### src/rtl/mcast_fork_buf_if.sv
// Handshake bundle between the router output stage, the fork buffer and its destinations.
interface mcast_fork_buf_if #(
  parameter int unsigned NUM_PORTS  = 5,
  parameter int unsigned DATA_WIDTH = 32
);
  logic                  in_valid;
  logic [DATA_WIDTH-1:0] in_data;
  logic [NUM_PORTS-1:0]  in_sel;
  logic                  in_ready;
  logic [NUM_PORTS-1:0]  out_valid;
  logic [DATA_WIDTH-1:0] out_data;
  logic [NUM_PORTS-1:0]  out_ready;
  logic                  busy;
  logic                  sel_err;

  // Environment side: drives the upstream flit and the destination readies.
  modport master (
    output in_valid, in_data, in_sel, out_ready,
    input  in_ready, out_valid, out_data, busy, sel_err
  );

  // Fork buffer side.
  modport slave (
    input  in_valid, in_data, in_sel, out_ready,
    output in_ready, out_valid, out_data, busy, sel_err
  );
endinterface

### src/rtl/mcast_fork_buf.sv
// One-entry holding register that forks a flit to a multi-hot set of destinations.
// EAGER=1 lets each destination drain on its own cycle; EAGER=0 needs all selected
// destinations ready together.
module mcast_fork_buf #(
  parameter int unsigned NUM_PORTS   = 5,
  parameter int unsigned DATA_WIDTH  = 32,
  parameter int unsigned MULTI_READY = 1,
  parameter int unsigned EAGER       = 1
) (
  input logic             clk,
  input logic             rst,
  mcast_fork_buf_if.slave bus
);

  logic                  hold_valid;
  logic [DATA_WIDTH-1:0] hold_data;
  logic [NUM_PORTS-1:0]  pending;
  logic                  sel_err_q;

  logic                  sel_legal;
  logic                  all_rdy;
  logic                  drain_done;
  logic                  in_ready_w;
  logic                  take;
  logic [NUM_PORTS-1:0]  out_valid_w;
  logic [NUM_PORTS-1:0]  pending_nxt;

  // Mask legality: empty mask never allowed, multi-hot only when MULTI_READY is set.
  always_comb begin
    sel_legal = (bus.in_sel != '0);
    if (MULTI_READY == 0) begin
      sel_legal = sel_legal && ((bus.in_sel & (bus.in_sel - NUM_PORTS'(1))) == '0);
    end
  end

  // Drain detection, per-destination valid and the pending mask for a held flit.
  always_comb begin
    all_rdy    = &(~pending | bus.out_ready);
    drain_done = hold_valid & all_rdy;
    in_ready_w = ~hold_valid | drain_done;
    take       = bus.in_valid & in_ready_w;
    if (EAGER != 0) begin
      out_valid_w = {NUM_PORTS{hold_valid}} & pending;
      pending_nxt = pending & ~(bus.out_ready & out_valid_w);
    end else begin
      out_valid_w = {NUM_PORTS{hold_valid & all_rdy}} & pending;
      pending_nxt = all_rdy ? '0 : pending;
    end
  end

  // Holding register: refill takes priority over drain; illegal masks are dropped.
  always_ff @(posedge clk) begin
    if (rst) begin
      hold_valid <= 1'b0;
      hold_data  <= '0;
      pending    <= '0;
      sel_err_q  <= 1'b0;
    end else begin
      sel_err_q <= take & ~sel_legal;
      if (take) begin
        hold_valid <= sel_legal;
        pending    <= sel_legal ? bus.in_sel : '0;
        if (sel_legal) begin
          hold_data <= bus.in_data;
        end
      end else if (hold_valid) begin
        hold_valid <= ~drain_done;
        pending    <= pending_nxt;
      end
    end
  end

  assign bus.in_ready  = in_ready_w;
  assign bus.out_valid = out_valid_w;
  assign bus.out_data  = hold_data;
  assign bus.busy      = hold_valid;
  assign bus.sel_err   = sel_err_q;

endmodule

### src/flat_wrapper.sv
// flat-port wrapper written by rule: the top's interface ports become plain ports
module mcast_fork_buf_flat 
#(
  parameter int unsigned NUM_PORTS   = 5,
  parameter int unsigned DATA_WIDTH  = 32,
  parameter int unsigned MULTI_READY = 1,
  parameter int unsigned EAGER       = 1
)
  (clk, rst, bus_in_valid, bus_in_data, bus_in_sel, bus_out_ready, bus_in_ready, bus_out_valid, bus_out_data, bus_busy, bus_sel_err);
  mcast_fork_buf_if #(.NUM_PORTS(NUM_PORTS), .DATA_WIDTH(DATA_WIDTH)) bus_i ();
  input logic clk;
  input logic rst;
  input wire logic [$bits(bus_i.in_valid)-1:0] bus_in_valid;
  input wire logic [$bits(bus_i.in_data)-1:0] bus_in_data;
  input wire logic [$bits(bus_i.in_sel)-1:0] bus_in_sel;
  input wire logic [$bits(bus_i.out_ready)-1:0] bus_out_ready;
  output wire logic [$bits(bus_i.in_ready)-1:0] bus_in_ready;
  output wire logic [$bits(bus_i.out_valid)-1:0] bus_out_valid;
  output wire logic [$bits(bus_i.out_data)-1:0] bus_out_data;
  output wire logic [$bits(bus_i.busy)-1:0] bus_busy;
  output wire logic [$bits(bus_i.sel_err)-1:0] bus_sel_err;
  assign bus_i.in_valid = bus_in_valid;
  assign bus_i.in_data = bus_in_data;
  assign bus_i.in_sel = bus_in_sel;
  assign bus_i.out_ready = bus_out_ready;
  assign bus_in_ready = bus_i.in_ready;
  assign bus_out_valid = bus_i.out_valid;
  assign bus_out_data = bus_i.out_data;
  assign bus_busy = bus_i.busy;
  assign bus_sel_err = bus_i.sel_err;
  mcast_fork_buf #(.NUM_PORTS(NUM_PORTS), .DATA_WIDTH(DATA_WIDTH), .MULTI_READY(MULTI_READY), .EAGER(EAGER)) u_core (.clk(clk), .rst(rst), .bus(bus_i));
endmodule
### config.mk
export PLATFORM = ihp-sg13g2
export DESIGN_NAME = mcast_fork_buf_flat
export DESIGN_NICKNAME = d
export VERILOG_FILES = /design/src/rtl/mcast_fork_buf_if.sv /design/src/rtl/mcast_fork_buf.sv /design/src/flat_wrapper.sv
export SDC_FILE = /design/constraint.sdc
export NUM_CORES = 1
export LEC_CHECK = 0
export BUFFER_PORTS_ARGS = -buffer_cell sg13g2_buf_1
export CAP_MARGIN = 20
export CELL_PAD_IN_SITES_DETAIL_PLACEMENT = 1
export CELL_PAD_IN_SITES_GLOBAL_PLACEMENT = 2
export CORE_ASPECT_RATIO = 0.9
export CORE_UTILIZATION = 32
export DETAILED_ROUTE_END_ITERATION = 8
export MAX_ROUTING_LAYER = Metal4
export PLACE_DENSITY = 0.81
export SLEW_MARGIN = 5
export SYNTH_ARGS = -nofsm -noshare
export SYNTH_HDL_FRONTEND = slang
export SYNTH_SLANG_ARGS = --single-unit
### constraint.sdc
create_clock -name clk -period 1.5 [get_ports clk]
set_clock_uncertainty 0.1 [all_clocks]
set_input_delay 0.3 -clock clk [delete_from_list [all_inputs] [get_ports clk]]
set_output_delay 0.3 -clock clk [all_outputs]
set_load 0.01 [all_outputs]
==> results of run 1 <==
through the flow:
step	util, %	hold slack, ns	power [W]	setup WS (ns)	instances
global route	42.7	0.137	0.00246	0.121	336
CTS	42.7	0.141	0.00239	0.211	336
floorplan	-	0.191	0.00182	0.277	231
detailed placement	41.5	0.213	0.00192	0.0705	326
global placement	41.4	0.209	0.00192	0.0763	325
finish	42.7	0.151	0.00236	0.243	336
registers in the layout (all words and copies together) (netlist names):
signal / flops
u_core.bus.busy: 1
u_core.bus.out_data: 32
u_core.pending: 5
u_core.bus.sel_err: 1
tightest hold or removal path, delay by kind of cell:
kind / cells / cell delay [ns]
simple gates: 1 / 0.03
buf+inv: 1 / 0.06
compound gates: 1 / 0.05
cells in the mapped netlist (all sizes together):
master	n
a21oi	6
and2	6
buf	14
dfrbpq	39
inv	1
mux2	32
nand2	12
nand2b	7
nand3	3
nand3b	4
nor2b	64
nor3	1
nor4	1
o21ai	2
tiehi	1
final cells by class:
class / instances / area, um^2
clock buffer: 9 / 131
clock inverter: 1 / 5.44
fill: 813 / 6350
inverter: 1 / 5.44
multi-input combinational: 138 / 1540
sequential: 39 / 1910
tie: 39 / 283
timing repair buffer: 109 / 864
routing by layer:
layer   GRT usage, %  wire length (um)  vias up
Metal1             -                 -      904
Metal4             0                 1        0
Metal5             -                 0        -
Metal3          9.63              3860        2
Metal2          11.7              3740      653
power by group:
group / internal, W / switching, W / total [W]
combinational: 0.000211 / 0.000151 / 0.000362
clock: 0.000222 / 0.000239 / 0.000461
sequential: 0.00151 / 0.0000278 / 0.00154
total: 0.00194 / 0.000418 / 0.00236
path summary, 6_finish.rpt:
kind         slack [ns]  cells after the start                                   end
max                0.24                      4                          bus_in_ready
min                0.15                      3        u_core.pending[2]$_SDFFE_PP0P_
max reg2reg        0.29                      6  u_core.bus.out_data[11]$_SDFFE_PP0P_
min reg2reg        0.22                      2        u_core.pending[2]$_SDFFE_PP0P_
cells by family (layout without fill, tap and decap cells):
logic type      Yosys count  count (layout)  synth area share (%)
other cells               1              39                 0.197
flops                    39              39                  51.7
buf+inv                  15             120                  6.44
simple gates             98              98                  23.9
mux                      32              32                  15.7
compound gates            8               8                  1.97
==> metrics.txt, run 1 <==
FF+latch count, synth 39; Vias/cell 4.64; hold_sp bus_in_sel[2]; post_cts resized 0; Setup Total Neg Slack 0 ns; worst setup path start u_core.pending[3]$_SDFFE_PP0P_; Synthesis Warnings 1; setup repair after global routing missed its margin no; PwrDens 499 mW/mm^2; kind of critical path reg -> out; Ant. Diodes 0; Min Clock Period, post-route 1.26 ns; vias in the first global route 1814; Syn Inst Count 193; delay of the slowest critical-path stage 0.19 ns; NumNets Final 382; Num CTS Buffers 9; top cell type's share of synthesized area 51.7%; DR iter-0 viols 51; layout cell share with drive strength beyond 1 5.06%; Synth Cell Area 0.00369 mm^2; worst-margin pin slew 0.198 ns; post-synthesis sequential area ratio 51.7%; Wirelength per Cell 22.6 um; Rows 26; leakage 383 nW; DR DRC count 0; starting density of the core 33.3%; tap cell count 0; GRT overflow 0; final hold violations 0; Die X 148 um; top cell type by total area after synthesis dfrbpq_1; design area 0.00474 mm^2; top cells by area, synth dfrbpq_1, mux2_1, nor2b_1; die height 137 um; Area after DPL 0.00460 mm^2; worst path bufs/invs 1; CTS tree done; Yosys cell types 17; crit-path leading delay family flip-flops; Ports 85; R2R Path Start u_core.pending[3]$_SDFFE_PP0P_; Core Area 0.0111 mm^2; crit-path max FO 3; Num Clock Sinks 39; WP data arrival 0.86 ns; Relative slew margins 92.1%; most frequent cells in the layout buf_1, nor2b_1, dfrbpq_1, tiehi, mux2_1; H-tree depth 3; Hold WC Path Type in -> reg; fmax 795 MHz; final WL 7600 um; CP Launch Type register; CP cell instances nand2b_1, nand3_1, o21ai_1, buf_1; post-CTS setup buffers 0; most common cell after layout, fill and taps aside buf_1; total track usage 7.32%; initial antenna violation count 0; clk buf depth 2; period utilisation layout 83.8%; Max Slew Vio Count 0; Max Cap Violations 0; outcome finished, final reports clean; pin count of the biggest net entering global routing 9; syn avg cell area 19.1 um^2; Root Buffer buf_4; CP max stage cell dfrbpq_1; PortBufs 84; final setup fails 0; Area Overhead vs Synth 28.3%; Req. time, crit path 1.10 ns; Worst-Skew Late Latency 0.22 ns; Critical Path End Type output port; Detailed Routing Iterations Pass 1 3; post-route ant nets 0; GP Congestion 0.649; global-route wire length before repair 11900 um; Peak supply drop 0.00535 V; die area 0.0203 mm^2; # hold bufs at CTS 0; number of max-fanout violations in the final report 0; Reg clk slew, reported paths 0.04 ns; via count 1559; DP HPWL 6270 um
(Power assumes the default switching activity.)
==> inputs of run 2 (changes only) <==
ABC_AREA = 1   (was default)
CORE_UTILIZATION = 27   (was 32)
PLACE_DENSITY = 0.77   (was 0.81)
clock period = 1.1 ns   (was 1.5 ns; I/O delays follow)
==> metrics.txt, run 2 <==
outcome complete, but fails checks; failing checks negative setup slack; via count 2105; PortBufs 84; tap cell count 0; worst-margin pin slew 0.202 ns; kind of critical path reg -> out; DP HPWL 7860 um; dpl cells 426; top cells by area, synth dfrbpq_1, nand2_1, nand4_1; Die X 161 um; Wirelength per Cell 22.0 um; top cell type's share of synthesized area 49.5%; starting density of the core 28.0%; Finished Core Util 40.4%; Synthesis Warnings 1; WP data arrival 0.88 ns; leakage 493 nW; non-filler instance count after layout 442; setup repair after global routing missed its margin yes; Yosys cell types 16; syn avg cell area 14.1 um^2; die area 0.0239 mm^2; Worst path most repeated cell buf_16; Synth Flop Type dfrbpq_1; CP cell instances nand2b_1, nor2b_1, nand2_1, nand2_2, buf_8, buf_16, buf_16; Min Clock Period, post-route 1.20 ns; initial antenna violation count 0; Max Cap Violations 0; vias in the first global route 2351; Area Overhead vs Synth 44.1%; period utilisation layout 109%; max reg flops 32; Worst-Skew Late Latency 0.23 ns; post-route ant nets 0; Max Slew Vio Count 0; most common cell after layout, fill and taps aside buf_1; crit-path max FO 2; CP max stage cell dfrbpq_1; die height 148 um; delay of the slowest critical-path stage 0.18 ns; DR iter-0 viols 97; Filler Cells Inserted 1064; global-route wire length before repair 15100 um; Num Clock Sinks 39; Synth Cell Area 0.00386 mm^2; Relative slew margins 91.9%; Critical Path End Type output port; Synth top cells by count nand2_1, inv_1, dfrbpq_1; Syn Inst Count 274; Num CTS Buffers 9; post-synthesis sequential area ratio 49.5%; cell with the most instances after synthesis nand2_1; GP Congestion 0.608; FF+latch count, synth 39; pin count of the biggest net entering global routing 9; Peak supply drop 0.00860 V; DR DRC count 0; # hold bufs at CTS 0; Vias/cell 4.76; number of max-fanout violations in the final report 0; CP Launch Type register; total track usage 7.87%; H-tree depth 3; top cell type by total area after synthesis dfrbpq_1; Root Buffer buf_4; final setup fails 39; clk buf depth 2; PwrDens 594 mW/mm^2; layout cell share with drive strength beyond 1 14.9%; Core Area 0.0138 mm^2; final WL 9740 um; Req. time, crit path 0.78 ns; Ant. Diodes 0; Hold WC Path Type in -> reg; Rows 29; most frequent cells in the layout buf_1, inv_1, nand2_1; final hold violations 0; Detailed Routing Iterations Pass 1 4; Final WS setup -0.100 ns; CTS tree done; fmax 833 MHz; Setup Total Neg Slack -2.88 ns; Ports 85; GRT overflow 0; NumNets Final 488; Reg clk slew, reported paths 0.04 ns; flop-to-flop setup slack -0.09 ns
-- run 2: layer usage --
metal | vias up | wire (um) | track usage [%]
Metal4 | 0 | 43 | 0
Metal2 | 905 | 5530 | 14.3
Metal3 | 18 | 4160 | 8.97
Metal1 | 1182 | - | -
Metal5 | - | 0 | -
-- run 2: repair_timing --
item | CTS | global route
resized for setup | 13 | 36
pin swaps | 4 | 5
setup buffers | 4 | 6
endpoints found under the hold margin | 0 | 0
setup endpoints to repair | 20 | 45
-- run 2: kinds of logic after synthesis --
logic type | Yosys count | share of synthesized area [%]
compound gates | 12 | 2.87
buf+inv | 66 | 11.6
other cells | 1 | 0.188
simple gates | 156 | 35.9
flops | 39 | 49.5
-- run 2: path summary, 6_finish.rpt --
check / endpoint / cells after the start / start
min: u_core.pending[3]$_SDFFE_PP0P_ / 3 / bus_in_sel[3]
max reg2reg: u_core.bus.out_data[30]$_SDFFE_PP0P_ / 11 / u_core.pending[4]$_SDFFE_PP0P_
min reg2reg: u_core.bus.out_data[1]$_SDFFE_PP0P_ / 2 / u_core.bus.out_data[1]$_SDFFE_PP0P_
max: bus_in_ready / 7 / u_core.pending[2]$_SDFFE_PP0P_
-- run 2: metrics by stage --
step                total power [W]  hold slack [ns]  cell area (um^2)  worst slack [ns]
floorplan                   0.00238            0.173              4140            0.0230
global placement            0.00258            0.237              5050            -0.121
detailed placement          0.00259            0.242              5050            -0.150
CTS                         0.00328           0.0773              5330            -0.121
global route                0.00346           0.0793              5560            -0.202
finish                      0.00330           0.0855              5560            -0.100
-- run 2: where the power goes --
| part | switching, W | internal, W |
|---|---|---|
| registers | 0.0000352 | 0.00205 |
| clock network | 0.000342 | 0.000303 |
| logic | 0.000254 | 0.000324 |
| total | 0.000631 | 0.00267 |
-- run 2: layout make-up --
type / instances / area (um^2) / area share, %
clock buffers: 9 / 131 / 2.35
clock inverters: 1 / 5.44 / 0.0978
inverters: 47 / 256 / 4.60
multi-input cells: 168 / 1550 / 27.9
flip-flops and latches: 39 / 1920 / 34.5
tie cells: 39 / 283 / 5.09
repair buffers: 139 / 1420 / 25.5
-- run 2: worst max-delay path: cells and delay by family (launching register included) --
family | cells | cell delay, ns
simple gates | 4 | 0.24
buf+inv | 3 | 0.23
flops | 1 | 0.18
==> inputs of run 3 (changes only) <==
ABC_AREA = 0   (was 1)
CORE_UTILIZATION = 29   (was 27)
PLACE_DENSITY = 0.78   (was 0.77)
==> metrics.txt, run 3 (same netlist as run 1, synthesis figures left out) <==
outcome complete, but fails checks; failing checks negative setup slack; total track usage 7.27%; Min Clock Period, post-route 1.27 ns; final hold violations 0; Metal2 GRT Util 12.2%; kind of critical path reg -> out; Metal4 Use GR 0%; PortBufs 84; non-filler instance count after layout 360; R2R Path Start u_core.pending[2]$_SDFFE_PP0P_; global-route wire length before repair 12600 um; via count 1675; hold_sp bus_in_sel[4]; post-route ant nets 0; vias in the first global route 1977; most frequent cells in the layout buf_1, nor2b_1, tiehi; Detailed Routing Iterations Pass 1 4; die area 0.0219 mm^2; Worst-Skew Late Latency 0.23 ns; Final WS setup -0.172 ns; GP Congestion 0.628; dpl cells 346; DP HPWL 6410 um; Max Slew Vio Count 0; Num CTS Buffers 9; crit-path max FO 2; pre-CTS setup slack -0.240 ns; pin count of the biggest net entering global routing 9; most common cell after layout, fill and taps aside buf_1; Rows 27; final WL 8040 um; PwrDens 642 mW/mm^2; DR DRC count 0; Max Cap Violations 0; Metal3 GRT Util 9.00%; Peak supply drop 0.00709 V; Relative slew margins 94.0%; Req. time, crit path 0.78 ns; setup repair after global routing missed its margin yes; NumNets Final 406; Hold WC Path Type in -> reg; Vias/cell 4.65; layout cell share with drive strength beyond 1 12.5%; final setup fails 37; DR iter-0 viols 72; Filler Cells Inserted 866; clk buf depth 2; Critical Path End Type output port; period utilisation layout 116%; Ports 85; worst setup path start u_core.pending[2]$_SDFFE_PP0P_; Reg clk slew, reported paths 0.04 ns; # hold bufs at CTS 0; leakage 424 nW; max reg flops 32; CTS tree done; worst-margin pin slew 0.150 ns; Num Clock Sinks 39; WP data arrival 0.95 ns; GR peak layer Metal2; Core Area 0.0121 mm^2; CP Launch Type register; initial antenna violation count 0; number of max-fanout violations in the final report 0; Die X 154 um; fmax 786 MHz; starting density of the core 30.5%; Wirelength per Cell 22.3 um; Ant. Diodes 0; GRT overflow 0; die height 142 um; H-tree depth 3; tap cell count 0; Area Overhead vs Synth 43.1%; Root Buffer buf_4
-- run 3: cell count changes in the layout (fill, tap and decap cells not counted), moves of 26 or more --
cell | previous run | this run
inv_1 | 48 | 2
nor2b_1 | 23 | 64
nand2_1 | 44 | 7
mux2_1 | 0 | 32
nand4_1 | 32 | 0
nand2b_1 | 33 | 7
-- run 3: where the power goes --
group	switching, W	internal (W)
sequential	0.0000334	0.00206
clock	0.000328	0.000303
combinational	0.000246	0.000420
-- run 3: through the flow --
| step | area (um^2) | setup TNS, ns | hold WS [ns] | total power (W) | utilization [%] |
|---|---|---|---|---|---|
| finish | 5290 | -4.82 | 0.0762 | 0.00339 | 43.7 |
| detailed placement | 4820 | -8.02 | 0.271 | 0.00267 | 39.8 |
| CTS | 5190 | -4.01 | 0.0582 | 0.00341 | 42.9 |
| global placement | 4820 | -6.01 | 0.265 | 0.00266 | 39.8 |
| global route | 5290 | -8.96 | 0.0554 | 0.00356 | 43.7 |
| floorplan | 3970 | -0.965 | 0.191 | 0.00248 | - |
-- run 3: worst paths after layout --
| check | end | slack, ns | depth (start not counted) |
|---|---|---|---|
| max reg2reg | u_core.bus.out_data[30]$_SDFFE_PP0P_ | -0.16 | 7 |
| min | u_core.pending[4]$_SDFFE_PP0P_ | 0.08 | 3 |
| min reg2reg | u_core.pending[1]$_SDFFE_PP0P_ | 0.28 | 3 |
| max | bus_in_ready | -0.17 | 5 |
-- run 3: layout make-up --
cell class	instances	area (um^2)	share of cell area, %
multi-input combinational	138	1580	30.0
timing repair buffer	133	1360	25.8
tie	39	283	5.36
sequential	39	1910	36.2
inverter	1	5.44	0.103
clock inverter	1	5.44	0.103
clock buffer	9	131	2.47
-- run 3: worst max-delay path, stage by stage, from the launching register on --
cell and delay (ns):
dfrbpq_1 0.18, nand2b_1 0.04, nand3_1 0.13, buf_1 0.11, o21ai_1 0.14, buf_2 0.13
-- run 3: metal layers --
layer | share of wire, % | wire, um | vias up
Metal1 | - | - | 951
Metal2 | 51 | 4070 | 712
Metal5 | 0 | 0 | -
Metal3 | 48 | 3880 | 12
Metal4 | 1.0 | 83 | 0
-- run 3: timing repair --
action	4_1_cts	5_1_grt
gates resized for setup	24	17
setup buffers	3	4
pin swaps	4	3
setup endpoints to repair	40	43
